This run uses the ASAP7 PDK with modified .lib files. The gates' delay, capacitance and power values were changed, so the results differ from those of the original ASAP7. The other PDK files (.lef, .gds, wire RC) are unchanged.

**src/rtl/apb_fill_engine.sv**
```systemverilog
// ----------------------------------------------------------------------------
// apb_fill_engine
//
// Command executor placed behind apb3_slave. On an accepted start it writes
// ilen words of an incrementing pattern (address step 4, data step 1) to a
// memory-side write port. It then reports done or error on status and pulses
// irq for one cycle.
//
// Parameters
//   TIMEOUT_CYC  consecutive stall cycles tolerated before the command errors (>=1)
//
// Ports
//   clk, resetn          system clock, asynchronous active-low reset
//   start                command strobe, sampled each clk; ignored while busy
//   iaddr, ilen, idata   byte start address (4-byte aligned), word count
//                        (1..255), data of word 0
//   abort                cancels a running command
//   status               00 idle, 01 busy, 10 done, 11 error (the FSM state itself)
//   irq                  one-cycle pulse on entry to done or error
//   wr_valid/wr_ready    write port handshake
//   wr_addr/wr_data      address and data of the word being offered
//   words_done           handshakes completed for the current or last command
//
// Write port handshake: a word transfers on a rising clk where
// wr_valid & wr_ready. While wr_valid is high and wr_ready is low, wr_addr and
// wr_data hold. wr_valid never drops without a transfer, except on an error
// exit (abort or stall timeout).
// ----------------------------------------------------------------------------
module apb_fill_engine #(
    parameter int unsigned TIMEOUT_CYC = 1024
) (
    input  logic        clk,
    input  logic        resetn,
    input  logic        start,
    input  logic [31:0] iaddr,
    input  logic [7:0]  ilen,
    input  logic [31:0] idata,
    input  logic        abort,
    output logic [1:0]  status,
    output logic        irq,
    output logic        wr_valid,
    output logic [31:0] wr_addr,
    output logic [31:0] wr_data,
    input  logic        wr_ready,
    output logic [7:0]  words_done
);

    localparam int unsigned    CW         = $clog2(TIMEOUT_CYC + 1);
    localparam logic [CW-1:0]  STALL_LAST = CW'(TIMEOUT_CYC - 1);

    typedef enum logic [1:0] {
        S_IDLE = 2'b00,
        S_RUN  = 2'b01,
        S_DONE = 2'b10,
        S_ERR  = 2'b11
    } state_t;

    state_t         state_q;
    logic           irq_q;
    logic           wr_valid_q;
    logic [31:0]    wr_addr_q;
    logic [31:0]    wr_data_q;
    logic [7:0]     words_done_q;
    logic [7:0]     len_q;
    logic [CW-1:0]  stall_q;

    logic [7:0]     words_done_d;
    logic [7:0]     ilen_m1;
    logic [32:0]    end_addr;
    logic           cmd_bad;
    logic           hs;
    logic           last_word;

    always_comb begin
        ilen_m1      = ilen - 8'd1;
        // Address of the final word, with a carry bit to catch 32-bit wrap.
        end_addr     = {1'b0, iaddr} + {23'd0, ilen_m1, 2'b00};
        cmd_bad      = (ilen == 8'd0) || (iaddr[1:0] != 2'b00) || end_addr[32];
        hs           = wr_valid_q && wr_ready;
        words_done_d = words_done_q + 8'd1;
        last_word    = (words_done_d == len_q);
    end

    always_ff @(posedge clk or negedge resetn) begin
        if (!resetn) begin
            state_q      <= S_IDLE;
            irq_q        <= 1'b0;
            wr_valid_q   <= 1'b0;
            wr_addr_q    <= 32'd0;
            wr_data_q    <= 32'd0;
            words_done_q <= 8'd0;
            len_q        <= 8'd0;
            stall_q      <= '0;
        end else begin
            irq_q <= 1'b0;
            case (state_q)
                S_RUN: begin
                    if (!wr_valid_q) begin
                        // All words have transferred. This is the closing cycle
                        // that makes done appear N+1 cycles after accept.
                        state_q <= S_DONE;
                        irq_q   <= 1'b1;
                    end else if (hs) begin
                        words_done_q <= words_done_d;
                        stall_q      <= '0;
                        if (last_word) begin
                            // The final word wins over a same-edge abort.
                            wr_valid_q <= 1'b0;
                        end else if (abort) begin
                            state_q    <= S_ERR;
                            irq_q      <= 1'b1;
                            wr_valid_q <= 1'b0;
                        end else begin
                            wr_addr_q <= wr_addr_q + 32'd4;
                            wr_data_q <= wr_data_q + 32'd1;
                        end
                    end else if (abort || (stall_q == STALL_LAST)) begin
                        // Abort or stall timeout. wr_valid drops without a transfer.
                        state_q    <= S_ERR;
                        irq_q      <= 1'b1;
                        wr_valid_q <= 1'b0;
                    end else begin
                        stall_q <= stall_q + CW'(1);
                    end
                end
                default: begin
                    // IDLE, DONE, ERR: start is accepted and abort is ignored.
                    if (start) begin
                        words_done_q <= 8'd0;
                        stall_q      <= '0;
                        len_q        <= ilen;
                        if (cmd_bad) begin
                            state_q <= S_ERR;
                            irq_q   <= 1'b1;
                        end else begin
                            state_q    <= S_RUN;
                            wr_valid_q <= 1'b1;
                            wr_addr_q  <= iaddr;
                            wr_data_q  <= idata;
                        end
                    end
                end
            endcase
        end
    end

    assign status     = state_q;
    assign irq        = irq_q;
    assign wr_valid   = wr_valid_q;
    assign wr_addr    = wr_addr_q;
    assign wr_data    = wr_data_q;
    assign words_done = words_done_q;

endmodule

```
**config.mk**
```make
export PLATFORM = asap7
export DESIGN_NAME = apb_fill_engine
export DESIGN_NICKNAME = d
export VERILOG_FILES = /design/src/rtl/apb_fill_engine.sv
export SDC_FILE = /design/constraint.sdc
export NUM_CORES = 1
export LEC_CHECK = 0
export BC_NLDM_LIB_FILES = /design/modified/asap7sc7p5t_AO_RVT_FF_nldm_211120.lib /design/modified/asap7sc7p5t_INVBUF_RVT_FF_nldm_220122.lib /design/modified/asap7sc7p5t_OA_RVT_FF_nldm_211120.lib /design/modified/asap7sc7p5t_SIMPLE_RVT_FF_nldm_211120.lib /design/modified/asap7sc7p5t_SEQ_RVT_FF_nldm_220123.lib
export BUFFER_PORTS_ARGS = -buffer_cell BUFx2_ASAP7_75t_R
export CAP_MARGIN = 5
export CORE_ASPECT_RATIO = 0.7
export CORE_MARGIN = 1.2
export CORE_UTILIZATION = 45
export CORNER = BC
export DETAILED_ROUTE_END_ITERATION = 10
export PLACE_DENSITY = 0.68
export SYNTH_ARGS = -nofsm -noshare
export SYNTH_HDL_FRONTEND = slang
export SYNTH_SLANG_ARGS = --single-unit
```
**constraint.sdc**
```tcl
# times in ps, capacitances in fF
create_clock -name clk -period 740 [get_ports clk]
set_input_delay 148 -clock clk [delete_from_list [all_inputs] [get_ports clk]]
set_output_delay 148 -clock clk [all_outputs]
set_load 2 [all_outputs]
```
**asap7_excerpts/config.mk**
```make
# Some lines of asap7/config.mk
# The design's config.mk overrides what is set with ?=.
export DONT_USE_CELLS          = *x1p*_ASAP7* *xp*_ASAP7*
export DONT_USE_CELLS          += SDF* ICG*
export MIN_ROUTING_LAYER       ?= M2
export MIN_CLK_ROUTING_LAYER   ?= M4
export MAX_ROUTING_LAYER       ?= M7
```
**asap7_excerpts/tech.lef**
```lef
# Some lines of asap7/lef/asap7_tech_1x_201209.lef
LAYER M1
  TYPE ROUTING ;
  DIRECTION VERTICAL ;
  PITCH 0.036 ;
  WIDTH 0.018 ;
END M1
LAYER M2
  TYPE ROUTING ;
  DIRECTION HORIZONTAL ;
  WIDTH 0.018 ;
  PITCH 0.045 0.036 ;
END M2
LAYER M3
  TYPE ROUTING ;
  DIRECTION VERTICAL ;
  PITCH 0.036 ;
  WIDTH 0.018 ;
END M3
LAYER M4
  TYPE ROUTING ;
  DIRECTION HORIZONTAL ;
  PITCH 0.048 ;
  WIDTH 0.024 ;
END M4
LAYER M5
  TYPE ROUTING ;
  DIRECTION VERTICAL ;
  PITCH 0.048 ;
  WIDTH 0.024 ;
END M5
LAYER M6
  TYPE ROUTING ;
  DIRECTION HORIZONTAL ;
  PITCH 0.064 ;
  WIDTH 0.032 ;
END M6
LAYER M7
  TYPE ROUTING ;
  DIRECTION VERTICAL ;
  PITCH 0.064 ;
  WIDTH 0.032 ;
  TYPE ROUTING ;
  DIRECTION VERTICAL ;
END M7
# Some lines of asap7/lef/asap7sc7p5t_28_R_1x_220121a.lef
SITE asap7sc7p5t
  CLASS CORE ;
  SIZE 0.054 BY 0.270 ;
END asap7sc7p5t
```
**asap7_excerpts/setRC.tcl**
```tcl
# Some lines of asap7/setRC.tcl
# kohm/um and fF/um, for estimates until the routed wires are extracted.
set_layer_rc -layer M2 -resistance 4.62311E-02 -capacitance 1.84542E-01
set_layer_rc -layer M3 -resistance 3.63251E-02 -capacitance 1.53955E-01
set_layer_rc -layer M4 -resistance 2.03083E-02 -capacitance 1.89434E-01
set_layer_rc -layer M5 -resistance 1.93005E-02 -capacitance 1.71593E-01
set_layer_rc -layer M6 -resistance 1.18619E-02 -capacitance 1.76146E-01
set_layer_rc -layer M7 -resistance 1.25311E-02 -capacitance 1.47030E-01
set_wire_rc -signal -resistance 3.23151E-02 -capacitance 1.73323E-01
set_wire_rc -clock -resistance 5.13971E-02 -capacitance 1.44549E-01
```
**asap7_excerpts/modified/cells.lib**
```liberty
/* modified .lib: these are not the original PDK's values */
/* An excerpt, not the whole library; the values are the modified ones that the flow read. It holds,
   for a selection of cell families, the type with the most instances after synthesis (run 1). It
   also covers part of the worst setup path after layout (run 1). Delay tables are given for some
   arcs of that path, cut to the rows and columns near its slews and loads. Where several tables fit
   an arc's edges, the slowest sets its delay; tables that set no delay on this path are left out.
   The other tables are samples, cut to their first index points. Units and nominal conditions, the
   same in each file, are given once. Other cells, attributes and tables are omitted. */
/* /design/modified/asap7sc7p5t_AO_RVT_FF_nldm_211120.lib (modified) */
library (asap7sc7p5t_AO_RVT_FF_nldm_211120) {
  delay_model : table_lookup;
  capacitive_load_unit (1,ff);
  leakage_power_unit : "1pW";
  time_unit : "1ps";
  voltage_unit : "1V";
  input_threshold_pct_fall : 50;
  input_threshold_pct_rise : 50;
  nom_voltage : 0.77;
  output_threshold_pct_fall : 50;
  output_threshold_pct_rise : 50;
  slew_lower_threshold_pct_fall : 10;
  slew_lower_threshold_pct_rise : 10;
  slew_upper_threshold_pct_fall : 90;
  slew_upper_threshold_pct_rise : 90;
  lu_table_template (delay_template_7x7_x1) {
    variable_1 : input_net_transition;
    variable_2 : total_output_net_capacitance;
  }
  power_lut_template (power_template_7x7_x1) {
    variable_1 : input_transition_time;
    variable_2 : total_output_net_capacitance;
  }
  cell (AO21x1_ASAP7_75t_R) {
    area : 0.08748;
    leakage_power () {
      value : 49.2091;
    }
    pin (Y) {
      direction : output;
      function : "(A1 * A2) + (B)";
      max_capacitance : 46.08;
      internal_power () {
        related_pin : "B";
        when : "(!A1 * !A2)";
        rise_power (power_template_7x7_x1) {
          index_1 ("5, 10");
          index_2 ("0.72, 1.44");
          values ( \
            "0.201792, 0.211285", \
            "0.192103, 0.199914" \
          );
        }
      }
    }
    pin (A1) {
      direction : input;
      capacitance : 0.502206;
    }
    pin (A2) {
      direction : input;
      capacitance : 0.51368;
    }
    pin (B) {
      direction : input;
      capacitance : 0.513915;
    }
  }
  cell (AO32x1_ASAP7_75t_R) {
    area : 0.11664;
    pin (Y) {
      direction : output;
      function : "(A1 * A2 * A3) + (B1 * B2)";
      max_capacitance : 46.08;
      timing () {
        related_pin : "B2";
        timing_sense : positive_unate;
        timing_type : combinational;
        when : "(A1 * A2 * !A3 * B1)";
        cell_rise (delay_template_7x7_x1) {
          index_1 ("160, 320");
          index_2 ("0.72, 1.44");
          values ( \
            "26.3384, 28.9932", \
            "30.8759, 33.9123" \
          );
        }
      }
    }
    pin (A1) {
      direction : input;
      capacitance : 0.450306;
    }
    pin (A2) {
      direction : input;
      capacitance : 0.380487;
    }
    pin (A3) {
      direction : input;
      capacitance : 0.419133;
    }
    pin (B1) {
      direction : input;
      capacitance : 0.393586;
    }
    pin (B2) {
      direction : input;
      capacitance : 0.358902;
    }
  }
}
/* /design/modified/asap7sc7p5t_INVBUF_RVT_FF_nldm_220122.lib (modified) */
library (asap7sc7p5t_INVBUF_RVT_FF_nldm_211120) {
  lu_table_template (delay_template_7x7_x1) {
    variable_1 : input_net_transition;
    variable_2 : total_output_net_capacitance;
  }
  power_lut_template (power_template_7x7_x1) {
    variable_1 : input_transition_time;
    variable_2 : total_output_net_capacitance;
  }
  cell (BUFx2_ASAP7_75t_R) {
    area : 0.0729;
    leakage_power () {
      value : 73.062;
    }
    pin (Y) {
      direction : output;
      function : "A";
      max_capacitance : 92.16;
      timing () {
        related_pin : "A";
        timing_sense : positive_unate;
        timing_type : combinational;
        cell_fall (delay_template_7x7_x1) {
          index_1 ("5, 10");
          index_2 ("1.44, 2.88, 5.76");
          values ( \
            "8.17101, 9.51935, 11.8468", \
            "9.17013, 10.5195, 12.8291" \
          );
        }
      }
      internal_power () {
        related_pin : "A";
        rise_power (power_template_7x7_x1) {
          index_1 ("5, 10, 20");
          index_2 ("1.44, 2.88");
          values ( \
            "0.214042, 0.22381", \
            "0.207635, 0.21614", \
            "0.202195, 0.208137" \
          );
        }
      }
    }
    pin (A) {
      direction : input;
      capacitance : 0.54819;
    }
  }
  cell (INVx1_ASAP7_75t_R) {
    area : 0.04374;
    leakage_power () {
      value : 23.1575;
    }
    pin (Y) {
      direction : output;
      function : "!A";
      max_capacitance : 46.08;
      timing () {
        related_pin : "A";
        timing_sense : negative_unate;
        timing_type : combinational;
        cell_rise (delay_template_7x7_x1) {
          index_1 ("5, 10, 20");
          index_2 ("0.72, 1.44, 2.88");
          values ( \
            "5.50842, 7.60293, 11.7043", \
            "7.07598, 9.38648, 13.4694", \
            "9.29438, 12.3634, 17.1995" \
          );
        }
      }
    }
    pin (A) {
      direction : input;
      capacitance : 0.629019;
    }
  }
}
/* /design/modified/asap7sc7p5t_OA_RVT_FF_nldm_211120.lib (modified) */
library (asap7sc7p5t_OA_RVT_FF_nldm_211120) {
  lu_table_template (delay_template_7x7_x1) {
    variable_1 : input_net_transition;
    variable_2 : total_output_net_capacitance;
  }
  cell (OA211x2_ASAP7_75t_R) {
    area : 0.11664;
    pin (Y) {
      direction : output;
      function : "(A1 * B * C) + (A2 * B * C)";
      max_capacitance : 92.16;
      timing () {
        related_pin : "B";
        timing_sense : positive_unate;
        timing_type : combinational;
        when : "(A1 * A2 * C)";
        cell_fall (delay_template_7x7_x1) {
          index_1 ("5, 10");
          index_2 ("11.52, 23.04, 46.08");
          values ( \
            "37.4354, 50.2777, 75.1098", \
            "38.897, 51.7517, 76.5907" \
          );
        }
      }
    }
    pin (A1) {
      direction : input;
      capacitance : 0.643988;
    }
    pin (A2) {
      direction : input;
      capacitance : 0.678799;
    }
    pin (B) {
      direction : input;
      capacitance : 0.52005;
    }
    pin (C) {
      direction : input;
      capacitance : 0.532241;
    }
  }
  cell (OA21x2_ASAP7_75t_R) {
    area : 0.10206;
    leakage_power () {
      value : 78.1394;
    }
    pin (Y) {
      direction : output;
      function : "(A1 * B) + (A2 * B)";
      max_capacitance : 92.16;
    }
    pin (A1) {
      direction : input;
      capacitance : 0.735845;
    }
    pin (A2) {
      direction : input;
      capacitance : 0.771703;
    }
    pin (B) {
      direction : input;
      capacitance : 0.757222;
    }
  }
  cell (OA33x2_ASAP7_75t_R) {
    area : 0.1458;
    pin (Y) {
      direction : output;
      function : "(A1 * B1) + (A1 * B2) + (A1 * B3) + (A2 * B1) + (A2 * B2) + (A2 * B3) + (A3 * B1) + (A3 * B2) + (A3 * B3)";
      max_capacitance : 92.16;
      timing () {
        related_pin : "A3";
        timing_sense : positive_unate;
        timing_type : combinational;
        when : "(!A1 * !A2 * B1 * B2 * B3)";
        cell_fall (delay_template_7x7_x1) {
          index_1 ("5, 10");
          index_2 ("1.44, 2.88");
          values ( \
            "26.0656, 28.8717", \
            "27.1614, 29.9684" \
          );
        }
      }
    }
    pin (A1) {
      direction : input;
      capacitance : 0.688452;
    }
    pin (A2) {
      direction : input;
      capacitance : 0.653794;
    }
    pin (A3) {
      direction : input;
      capacitance : 0.730115;
    }
    pin (B1) {
      direction : input;
      capacitance : 0.729276;
    }
    pin (B2) {
      direction : input;
      capacitance : 0.70616;
    }
    pin (B3) {
      direction : input;
      capacitance : 0.772172;
    }
  }
}
/* /design/modified/asap7sc7p5t_SIMPLE_RVT_FF_nldm_211120.lib (modified) */
library (asap7sc7p5t_SIMPLE_RVT_FF_nldm_250407) {
  lu_table_template (delay_template_7x7) {
    variable_1 : input_net_transition;
    variable_2 : total_output_net_capacitance;
  }
  cell (AND2x2_ASAP7_75t_R) {
    area : 0.08748;
    cell_leakage_power : 54.8337;
    leakage_power () {
      value : 54.8337;
    }
    pin (Y) {
      direction : output;
      function : "(A * B)";
      max_capacitance : 92.16;
      timing () {
        related_pin : "A";
        timing_sense : positive_unate;
        timing_type : combinational;
        cell_rise (delay_template_7x7) {
          index_1 ("5, 10, 20");
          index_2 ("1.44, 2.88");
          values ( \
            "9.23567, 10.8171", \
            "9.85213, 11.432", \
            "10.9523, 12.5406" \
          );
        }
      }
    }
    pin (A) {
      direction : input;
      capacitance : 0.463732;
    }
    pin (B) {
      direction : input;
      capacitance : 0.473149;
    }
  }
  cell (NAND2x1_ASAP7_75t_R) {
    area : 0.08748;
    cell_leakage_power : 42.3532;
    leakage_power () {
      value : 42.3532;
    }
    pin (Y) {
      direction : output;
      function : "(!A) + (!B)";
      max_capacitance : 46.08;
      timing () {
        related_pin : "A";
        timing_sense : negative_unate;
        timing_type : combinational;
        cell_rise (delay_template_7x7) {
          index_1 ("5, 10, 20");
          index_2 ("0.72, 1.44, 2.88");
          values ( \
            "4.42032, 5.5616, 7.7801", \
            "5.35457, 6.50267, 8.73628", \
            "7.00775, 8.37381, 10.6955" \
          );
        }
      }
    }
    pin (A) {
      direction : input;
      capacitance : 0.820025;
    }
    pin (B) {
      direction : input;
      capacitance : 0.821218;
    }
  }
  cell (NOR2x1_ASAP7_75t_R) {
    area : 0.08748;
    cell_leakage_power : 37.157;
    leakage_power () {
      value : 37.157;
    }
    pin (Y) {
      direction : output;
      function : "(!A * !B)";
      max_capacitance : 46.08;
      timing () {
        related_pin : "A";
        timing_sense : negative_unate;
        timing_type : combinational;
        cell_rise (delay_template_7x7) {
          index_1 ("5, 10");
          index_2 ("0.72, 1.44");
          values ( \
            "4.05001, 5.1776", \
            "4.77748, 5.94106" \
          );
        }
      }
    }
    pin (A) {
      direction : input;
      capacitance : 1.12212;
    }
    pin (B) {
      direction : input;
      capacitance : 1.13732;
    }
  }
  cell (OR3x1_ASAP7_75t_R) {
    area : 0.08748;
    cell_leakage_power : 32.763;
    leakage_power () {
      value : 32.763;
    }
    pin (Y) {
      direction : output;
      function : "(A) + (B) + (C)";
      max_capacitance : 46.08;
    }
    pin (A) {
      direction : input;
      capacitance : 0.732138;
    }
    pin (B) {
      direction : input;
      capacitance : 0.686769;
    }
    pin (C) {
      direction : input;
      capacitance : 0.72382;
    }
  }
  cell (OR4x1_ASAP7_75t_R) {
    area : 0.10206;
    pin (Y) {
      direction : output;
      function : "(A) + (B) + (C) + (D)";
      max_capacitance : 46.08;
      timing () {
        related_pin : "D";
        timing_sense : positive_unate;
        timing_type : combinational;
        cell_fall (delay_template_7x7) {
          index_1 ("5, 10");
          index_2 ("0.72, 1.44, 2.88");
          values ( \
            "21.1462, 23.5347, 27.4415", \
            "21.8061, 24.1928, 28.0955" \
          );
        }
      }
    }
    pin (A) {
      direction : input;
      capacitance : 0.735762;
    }
    pin (B) {
      direction : input;
      capacitance : 0.687282;
    }
    pin (C) {
      direction : input;
      capacitance : 0.685814;
    }
    pin (D) {
      direction : input;
      capacitance : 0.706096;
    }
  }
  cell (OR5x1_ASAP7_75t_R) {
    area : 0.11664;
    pin (Y) {
      direction : output;
      function : "(A) + (B) + (C) + (D) + (E)";
      max_capacitance : 46.08;
      timing () {
        related_pin : "D";
        timing_sense : positive_unate;
        timing_type : combinational;
        cell_fall (delay_template_7x7) {
          index_1 ("10, 20, 40");
          index_2 ("2.88, 5.76");
          values ( \
            "33.4234, 40.4814", \
            "34.7932, 41.8525", \
            "37.1564, 44.2222" \
          );
        }
      }
    }
    pin (A) {
      direction : input;
      capacitance : 0.635421;
    }
    pin (B) {
      direction : input;
      capacitance : 0.585175;
    }
    pin (C) {
      direction : input;
      capacitance : 0.582931;
    }
    pin (D) {
      direction : input;
      capacitance : 0.583386;
    }
    pin (E) {
      direction : input;
      capacitance : 0.629047;
    }
  }
  cell (TIEHIx1_ASAP7_75t_R) {
    area : 0.04374;
    cell_leakage_power : 0.380532;
    leakage_power () {
      value : 0.380532;
    }
    pin (H) {
      direction : output;
      function : "1";
    }
  }
  cell (XNOR2x2_ASAP7_75t_R) {
    area : 0.16038;
    cell_leakage_power : 94.1626;
    leakage_power () {
      value : 94.1626;
    }
    pin (Y) {
      direction : output;
      function : "(A * B) + (!A * !B)";
      max_capacitance : 92.16;
      timing () {
        related_pin : "A";
        timing_sense : non_unate;
        timing_type : combinational;
        cell_rise (delay_template_7x7) {
          index_1 ("5, 10, 20");
          index_2 ("1.44, 2.88");
          values ( \
            "19.4912, 21.6225", \
            "20.5773, 22.7137", \
            "22.4781, 24.6118" \
          );
        }
      }
    }
    pin (A) {
      direction : input;
      capacitance : 0.995661;
    }
    pin (B) {
      direction : input;
      capacitance : 0.933193;
    }
  }
}
/* /design/modified/asap7sc7p5t_SEQ_RVT_FF_nldm_220123.lib (modified) */
library (asap7sc7p5t_SEQ_RVT_FF_nldm_220123) {
  lu_table_template (delay_template_7x7) {
    variable_1 : input_net_transition;
    variable_2 : total_output_net_capacitance;
  }
  power_lut_template (passive_power_template_7x1) {
    variable_1 : input_transition_time;
  }
  cell (DFFASRHQNx1_ASAP7_75t_R) {
    area : 0.37908;
    leakage_power () {
      value : 102.962;
    }
    pin (QN) {
      direction : output;
      function : "IQN";
      max_capacitance : 46.08;
      timing () {
        related_pin : "CLK";
        timing_sense : non_unate;
        timing_type : rising_edge;
        cell_rise (delay_template_7x7) {
          index_1 ("5, 10");
          index_2 ("0.72, 1.44, 2.88");
          values ( \
            "30.6634, 33.5949, 38.4335", \
            "31.921, 34.8608, 39.7017" \
          );
        }
      }
    }
    pin (CLK) {
      direction : input;
      capacitance : 0.457868;
      internal_power () {
        when : "(!D * !RESETN * !SETN * !QN)";
        rise_power (passive_power_template_7x1) {
          index_1 ("5, 10");
          values ( \
            "0.3345, 0.32966" \
          );
        }
      }
    }
    pin (D) {
      direction : input;
      capacitance : 0.56732;
    }
    pin (RESETN) {
      direction : input;
      capacitance : 0.730647;
    }
    pin (SETN) {
      direction : input;
      capacitance : 1.05966;
    }
    ff (IQN,IQNN) {
      clear : "!SETN";
      clocked_on : "CLK";
      next_state : "!D";
      preset : "!RESETN";
    }
  }
}
```
Results with the modified .lib:
# After elaboration in Yosys (flattened, before gate mapping)
# Index checks and enable logic that the tools add are counted.
[word_totals]
word_cells = 87
out_inout_bits = 76
ff_bits = 95
input_bits = 77
[op_classes]
n_reduce_logical = 13
n_eq_ne = 12
add_sub_neg = 6
bitwise = 1
n_mux = 47
[ops]
columns = ["cell", "count"]
rows = [
  ["$mux W32", 14],
  ["$mux W11", 5],
  ["$add A32 B10 Y33", 1],
  ["$add A32 B1 Y32 const B", 1],
  ["$add A32 B3 Y32 const B", 1],
  ["$mux W8", 4],
  ["$mux W1", 16],
  ["$mux W2", 8],
  ["$ne A4 B4 Y1 const B", 3],
  ["$add A11 B1 Y11 const B", 1],
  ["$eq A11 B10 Y1 const B", 1],
  ["$add A8 B1 Y8 const B", 1],
  ["$eq A8 B8 Y1", 1],
  ["$logic_not A8 Y1", 1],
  ["$ne A2 B2 Y1 const B", 4],
  ["$sub A8 B1 Y8 const B", 1],
  ["$reduce_and A3 Y1", 2],
  ["$reduce_and A6 Y1", 1],
  ["$reduce_and A2 Y1", 2],
  ["$reduce_and A4 Y1", 1],
  ["$reduce_bool A2 Y1", 2],
  ["$logic_or A1 B1 Y1", 3],
  ["$ne A3 B3 Y1 const B", 1],
  ["$eq A2 B1 Y1 const B", 1],
  ["other kinds (3)", 3],
]

# Depth between registers and ports, before layout
# Gate-level depths: netlist (run 1).
[logic_depth]
depth_word = 6
mapped_depth = 12
depth_no_buf = 7

# Worst setup path before layout (run 1)
# Ideal clock, no wire load.
[synth_path]
path_type = "input-to-reg"
from = "in ilen[4]"
to = "reg wr_addr_q[15], in the netlist wr_addr[15]"
cell_stages = 9
arrival_ps = 337.1
slack_ps = 398.0
setup_time_ps = 4.9
t_required_ps = 735.1
path_buffers = 2
cell_sequence = "OR5x1 -> OA21x2 -> OA33x2 -> OR4x1 -> OA211x2 -> BUFx6f -> OA21x2 -> BUFx6f -> OA33x2"
[synth_via]
elab_chain_len = 5
word_cells_on_any_way = 7
cone_classes = "add/sub (2); eq/ne (1); reduce/logical (4)"
[synth_rtl]
columns = ["element", "line_no", "text"]
rows = [
  ["start: declaration", "36", "input logic [7:0] ilen,"],
  ["$sub A8 B1 Y8 / $logic_not A8 Y1 (equally long branches)", "75, 78", ""],
  ["$add A32 B10 Y33 / $logic_or A1 B1 Y1 (equally long branches)", "77, 78", ""],
  ["$logic_or A1 B1 Y1 (*)", "78", "cmd_bad = (ilen == 8'd0) || (iaddr[1:0] != 2'b00) || end_addr[32];"],
  ["$ne A2 B1 Y1 (no line) (*)", "-", ""],
  ["$reduce_and A6 Y1 (no line) (*)", "-", ""],
  ["end signal: assignment", "114", "wr_addr_q <= wr_addr_q + 32'd4;"],
  ["end signal: assignment", "138", "wr_addr_q <= iaddr;"],
  ["end: declaration", "61", "logic [31:0] wr_addr_q;"],
]
# Every way passes the cells marked *; elsewhere a longest branch is shown, timed or not.
# A chain may end at the register's enable or synchronous reset.

# Worst setup path in the final report (run 1)
[layout_path]
from = "in ilen[3]"
to = "reg wr_data_q[21], in the netlist wr_data[21]"
[layout_via]
elab_chain_len = 5
word_cells_on_any_way = 7
cone_classes = "add/sub (2); eq/ne (1); reduce/logical (4)"
[layout_rtl]
columns = ["element", "line_no", "text"]
rows = [
  ["$sub A8 B1 Y8 / $logic_not A8 Y1 (equally long branches)", "75, 78", ""],
  ["$add A32 B10 Y33 / $logic_or A1 B1 Y1 (equally long branches)", "77, 78", ""],
  ["$logic_or A1 B1 Y1 (*)", "78", ""],
  ["$ne A2 B1 Y1 (no line) (*)", "-", ""],
  ["$reduce_and A6 Y1 (no line) (*)", "-", ""],
  ["end signal: assignment", "115", "wr_data_q <= wr_data_q + 32'd1;"],
  ["end signal: assignment", "139", "wr_data_q <= idata;"],
  ["end: declaration", "62", "logic [31:0] wr_data_q;"],
]
# Marks and branches as above.

# The excerpt's cells in the synthesized netlist (run 1)
[synth_cell_usage]
columns = ["cell_type", "count", "area_um2"]
rows = [
  ["INVx1", 102, 4.461],
  ["DFFASRHQNx1", 95, 36.013],
  ["BUFx2", 85, 6.196],
  ["AO21x1", 80, 6.998],
  ["AO32x1", 44, 5.132],
  ["OR3x1", 44, 3.849],
  ["OA21x2", 38, 3.878],
  ["NOR2x1", 38, 3.324],
  ["OR4x1", 29, 2.960],
  ["AND2x2", 26, 2.274],
  ["OA211x2", 18, 2.100],
  ["NAND2x1", 15, 1.312],
  ["XNOR2x2", 11, 1.764],
  ["OA33x2", 9, 1.312],
  ["OR5x1", 8, 0.933],
  ["TIEHIx1", 1, 0.044],
  ["types not in the excerpt (18)", 149, 17.773],
  ["all cells", 792, 100.325],
]

# Cell delays on the worst setup path of the routed design (run 1)
# With extracted wires. A load is pins plus wire; the timer also models wire resistance, so a delay can differ from the table's value at that load.
[layout_path_start]
path_type = "input-to-reg"
input_arrival_ps = 148.0
[layout_arcs]
columns = ["cell_type", "pins", "edge_in_out", "wire_delay_in_ps", "input_transition_ps", "load_cap_fF", "cell_delay_ps"]
rows = [
  ["BUFx2", "A -> Y", "fall -> fall", 0.0, 0.1, 5.33, 10.1],
  ["OR5x1", "D -> Y", "fall -> fall", 0.9, 11.1, 3.26, 34.3],
  ["OA21x2", "A2 -> Y", "fall -> fall", 0.4, 21.0, 1.68, 20.1],
  ["OA33x2", "A3 -> Y", "fall -> fall", 0.1, 8.2, 0.88, 25.7],
  ["OR4x1", "D -> Y", "fall -> fall", 0.1, 9.5, 0.64, 21.5],
  ["OA211x2", "B -> Y", "fall -> fall", 0.0, 7.7, 14.78, 40.1],
  ["OAI21x1", "A1 -> Y", "fall -> rise", 2.5, 44.1, 34.00, 92.6],
  ["AO32x1", "B2 -> Y", "rise -> rise", 8.9, 197.8, 0.76, 27.5],
]
[layout_path_end]
arrival_ps = 432.9
t_required_ps = 756.5
slack_ps = 323.6

Results with the modified .lib:
==> flow_summary.ini, run 1 <==
[yosys]
synth_cells = 792
syn_avg_cell_area_um2 = 0.127
yosysSeqAreaShare_pct = 35.9
yosysTopAreaCell = DFFASRHQNx1
synthTopCellsByCount = 102 x INVx1, 95 x DFFASRHQNx1, 85 x BUFx2
synthTopCellsByArea = DFFASRHQNx1 36%, AO21x1 7.0%, BUFx2 6.2%
synth_cell_types = 34
synth_comb_area_leader = compound AO/OA/AOI/OAI gates
syn-cell-area_um2 = 100
synth.most_common_cell = INVx1
synth_top_cell_area_share_pct = 35.9
ys_warn_count = 1
synth_xor_xnor_area_share_pct = 2.41
synthArstFlopShare_pct = 100
synth_compound_area_share_pct = 29.3
synthFlopType = DFFASRHQNx1
synthAdderAreaFrac_pct = 0
yosys.area_share.simple_pct = 21.4
synth_seq_cells = 95

[route]
wl_m3_mm = 1.08
dr.first_iter.drc_count = 200
wl_per_cell_um = 2.37
totalWireLength_mm = 2.51
vias = 8414
wl_m2_mm = 1.06
wl_m4_um = 296
dr.pass1.iters = 4
route.detailed.drc = 0
via_per_inst = 7.95
detail-route-antenna-nets = 0

[global_routing]
grt_pass1_vias = 7268
grt_max_degree = 83
grt_pass1_wl_mm = 3.85
gr-usage-all-layers_pct = 9.76
overflow = 0

[clocking]
cts_hold_buf = 0
cts_tree = built
htree_levels = 3
cts_buffer_depth = 2
ctsResizeCount = 0
clk_latency_ps = 30
postCtsSetupRepairBufs = 0
cts_inserted_buffers = 9
clk_pin_slew_worst_paths_ps = 13
cts-root-buf = BUFx4
cts_sinks = 95

[place]
placed_cell_area_um2 = 112
portBuffers = 152
place.gp.congestion = 0.554
hpwl_mm = 1.78

[setup_path]
required_ps = 756
critPathLaunchType = input pin
path_class = in -> reg
arrival_ps = 433
crit_path_end_kind = flop
cp_max_fo = 46

[timing]
period_share_pct = 56.3
hold_viol_final = 0
slew_headroom_pct = 38.1
final_max_slew_viol_count = 0
max_freq_mhz = 2400
period_needed_ps = 416
rsz0062_at_grt = false
tightest_slew_ps = 198
fin_tns_setup_ps = 0
setup_viol = 0
skew_ps = 3.05

[floorplan]
rows = 45
start_util_pct = 46.5
die-area_um2 = 302
fp.dieW_um = 20.2
ios = 153
dieHeight_um = 14.9
coreArea_um2 = 216

[final_layout]
antenna_cells = 0
area_growth_pct = 13.3
drive_above_1_share_pct = 31.5
fin_area_um2 = 114
fin_nets = 1041

[run_status]
status = finished, final reports clean

[power]
power.density_mw_per_mm2 = 9090
power.leakage_uw = 0.0332
ir_worst_vdd_v = 0.00197

[run]
maxCapViolations = 0

[min_path]
hp-class = reg -> reg
## per-layer routing
metal  GRT usage, %  vias up  share of wire, %
M6                0        0                 0
M7                0        -                 0
M2             25.4     4637                42
M1                -     3067                 -
M4             3.05       84                12
M5             2.21        0               3.0
M3             17.2      626                43
## worst max-delay path: stages
cell     delay, ps
BUFx2           10
OR5x1           34
OA21x2          20
OA33x2          26
OR4x1           21
OA211x2         40
OAI21x1         93
AO32x1          28
## metrics by stage
stage               instances  util (%)  worst slack [ps]  total power [µW]  hold slack [ps]
floorplan                 886         -               398               835             29.4
detailed placement       1043      51.9               301               928             30.8
global placement         1042      51.8               301               926             30.2
finish                   1059      52.7               324              1030             31.1
global route             1059      52.7               317              1070             31.6
CTS                      1059      52.7               331              1030             30.9
## cell families (layout without fill, tap and decap cells)
| family | count (synthesis) | in the layout |
|---|---|---|
| compound gates | 264 | 264 |
| buf+inv | 189 | 272 |
| flops | 95 | 95 |
| simple gates | 228 | 228 |
| xor+xnor | 15 | 15 |
| other cells | 1 | 95 |
## final cells by class
| class | instances | area, µm² |
|---|---|---|
| Tap cell | 90 | 2.62 |
| Fill cell | 1233 | 102 |
| Inverter | 102 | 4.46 |
| Sequential cell | 95 | 36.0 |
| Tie cell | 95 | 4.16 |
| Multi-Input combinational cell | 507 | 53.3 |
| Clock buffer | 12 | 1.24 |
| Timing Repair Buffer | 154 | 11.5 |
| Clock inverter | 4 | 0.350 |
## flip-flops by register name (all words and copies together) (netlist names)
signal / count
irq: 1
len_q: 8
stall_q: 11
status: 2
words_done: 8
wr_addr: 32
wr_data: 32
wr_valid: 1
## layout by cell type (no fill, tap or decap), drive strengths merged, types with 31 or more instances in the layout
cell / n
BUF: 166
INV: 106
DFFASRHQN: 95
TIEHI: 95
AO21: 80
AO32: 44
OR3: 44
OA21: 38
NOR2: 38
OAI21: 31
## path summary, 6_finish.rpt
path | startpoint | endpoint | slack (ps) | cells after the start
worst max register to register | words_done[4]$_DFFE_PN0P_ | wr_data[21]$_DFFE_PN0P_ | 371 | 7
min in group asynchronous | resetn | len_q[1]$_DFFE_PN0P_ | 123 | 1
worst max-delay path | ilen[3] | wr_data[21]$_DFFE_PN0P_ | 324 | 8
worst min register to register | wr_valid$_DFFE_PN0P_ | wr_valid$_DFFE_PN0P_ | 31 | 1
max in group asynchronous | resetn | wr_data[13]$_DFFE_PN0P_ | 564 | 2
worst min-delay path | wr_valid$_DFFE_PN0P_ | wr_valid$_DFFE_PN0P_ | 31 | 1
## where the power goes
| group | switching, µW | total, µW | internal, µW | leakage, µW |
|---|---|---|---|---|
| combinational | 256 | 546 | 289 | 0.0265 |
| sequential | 91.5 | 381 | 290 | 0.00582 |
| clock | 64.8 | 106 | 41.2 | 0.000962 |
No activity file was read; power rests on OpenSTA's default activity.
==> inputs of run 2 (changes only) <==
clock period = 410 ps   (was 740 ps; I/O delays follow)
Results with the modified .lib:
==> run 2 against run 1 <==
Compared with the run above:
- via count increased by 0.49%
- first-iteration DRC count increased by 24%
- worst setup slack got worse by 200 ps
- routed wire length increased by 1.9%
- sequential share of layout area decreased by 0.097 points
- total power increased by 81%
- global-route usage increased by 0.34 points
- register-to-register slack got worse by 240 ps
- design area increased by 0.31%
- sequential power increased by 82%
- combinational power increased by 79%
- critical endpoint is now wr_data[5]$_DFFE_PN0P_
==> flow_summary.ini, run 2 (synthesis gave the netlist of run 1 again) <==
[timing]
rsz0062_at_grt = false
max_freq_mhz = 3460
hold_viol_final = 0
final_max_slew_viol_count = 0
tightest_slew_ps = 178
fin_tns_setup_ps = 0
period_needed_ps = 289
period_share_pct = 70.5
fin_ws_ps = 121
whs_ps = 30.7
skew_ps = 2.38
setup_viol = 0
slew_headroom_pct = 44.2

[run_status]
status = finished, final reports clean

[global_routing]
grt_pass1_vias = 7454
overflow = 0
grt_pass1_wl_mm = 3.96
gr-usage-all-layers_pct = 10.1
grt_max_degree = 63

[clocking]
cts_buffer_depth = 2
cts_sinks = 95
clk_latency_ps = 30
postCtsSetupRepairBufs = 0
clk_pin_slew_worst_paths_ps = 14
htree_levels = 3
cts_hold_buf = 0
cts_tree = built
cts-root-buf = BUFx4
ctsResizeCount = 0
cts_inserted_buffers = 9

[setup_path]
r2r_start = words_done[4]$_DFFE_PN0P_
arrival_ps = 314
required_ps = 435
reg2reg_depth = 9
crit_path_end_kind = flop
reg2reg_slack_ps = 136
path_class = in -> reg
regToRegEndpoint = wr_data[14]$_DFFE_PN0P_
critPathLaunch = ilen[3]
critPathLaunchType = input pin
cp_max_fo = 40

[final_layout]
antenna_cells = 0
fin_nets = 1045
area_growth_pct = 13.6
layout_commonest_cell = BUFx2
final_util_pct = 52.8
drive_above_1_share_pct = 31.8
mostFrequentLayoutCells = 152 x BUFx2, 102 x INVx1, 95 x DFFASRHQNx1, 95 x TIEHIx1, 80 x AO21x1

[power]
netSwitchingPower_uw = 758
power_frac_seq_pct = 37.1
power_frac_clock_pct = 10.6
p_comb_share_pct = 52.4
power.density_mw_per_mm2 = 16400
p_int_uw = 1110
power.leakage_uw = 0.0333
swShare_pct = 40.6
ir_worst_vdd_v = 0.00368

[floorplan]
rows = 45
ios = 153
die-area_um2 = 302
start_util_pct = 46.5
coreArea_um2 = 216
dieHeight_um = 14.9
fp.dieW_um = 20.2

[route]
dr.pass1.iters = 4
wl_per_cell_um = 2.41
via_per_inst = 7.95
detail-route-antenna-nets = 0
route.detailed.drc = 0
totalWireLength_mm = 2.56
vias = 8455
dr.first_iter.drc_count = 248

[min_path]
hold-path-endpoint = wr_valid$_DFFE_PN0P_
min_from = wr_valid$_DFFE_PN0P_
hp-class = reg -> reg
holdPathStages = 1

[place]
place_ws_ps = 93.0
hpwl_mm = 1.86
portBuffers = 152
place.gp.congestion = 0.555

[run]
maxCapViolations = 0
==> run 2: cell count changes in the layout (fill, tap and decap cells not counted) <==
cell / change
BUFx3: +5
BUFx16f: -1
INVx3: +2
INVx4: -1
CKINVDCx5p33: +1
BUFx2: -2
==> run 2: power groups by stage <==
stage | clock network, µW | registers [µW] | logic [µW]
after floorplan | 0 | 653 | 854
final | 197 | 692 | 978
after CTS | 198 | 689 | 979
after global placement | 0 | 695 | 973
after global routing | 208 | 702 | 1020
after detailed placement | 0 | 696 | 977
==> run 2: cell type report <==
type	count	area, µm²
Fill cell	1256	102
Tap cell	90	2.62
Multi-Input combinational cell	507	53.3
Inverter	102	4.46
Sequential cell	95	36.0
Clock inverter	6	0.729
Clock buffer	10	1.09
Tie cell	95	4.16
Timing Repair Buffer	158	11.6
==> run 2: routing by layer <==
metal / global-route usage (%) / vias to the layer above / routed length (µm)
M5: 2.13 / 0 / 77
M3: 17.8 / 651 / 1120
M7: 0 / - / 0
M6: 0 / 0 / 0
M2: 26.1 / 4639 / 1050
M1: - / 3076 / -
M4: 3.60 / 89 / 322
==> run 2: how the worst max path moves through the flow <==
stage                         endpoint  slack (ps)  depth (start not counted)
6_report        wr_data[5]$_DFFE_PN0P_         121                          8
5_1_grt        wr_addr[24]$_DFFE_PN0P_         116                          8
4_1_cts        wr_data[18]$_DFFE_PN0P_         124                          8
3_5_place_dp   wr_addr[15]$_DFFE_PN0P_          93                          8
3_3_place_gp   wr_data[17]$_DFFE_PN0P_          94                          8
2_1_floorplan  wr_addr[15]$_DFFE_PN0P_         134                          9
==> run 2: worst max-delay path, cell delays in order <==
cell and delay, ps:
BUFx2 10, OR5x1 34, OA21x2 20, OA33x2 26
OR4x1 21, OA211x2 39, OR2x2 44, AO32x1 27
==> run 2: through the flow <==
step | total power [µW] | cells | instance area, µm²
after floorplan | 1510 | 886 | 104
after global placement | 1670 | 1047 | 112
after detailed placement | 1670 | 1047 | 112
after CTS | 1870 | 1063 | 114
after global routing | 1930 | 1063 | 114
final | 1870 | 1063 | 114
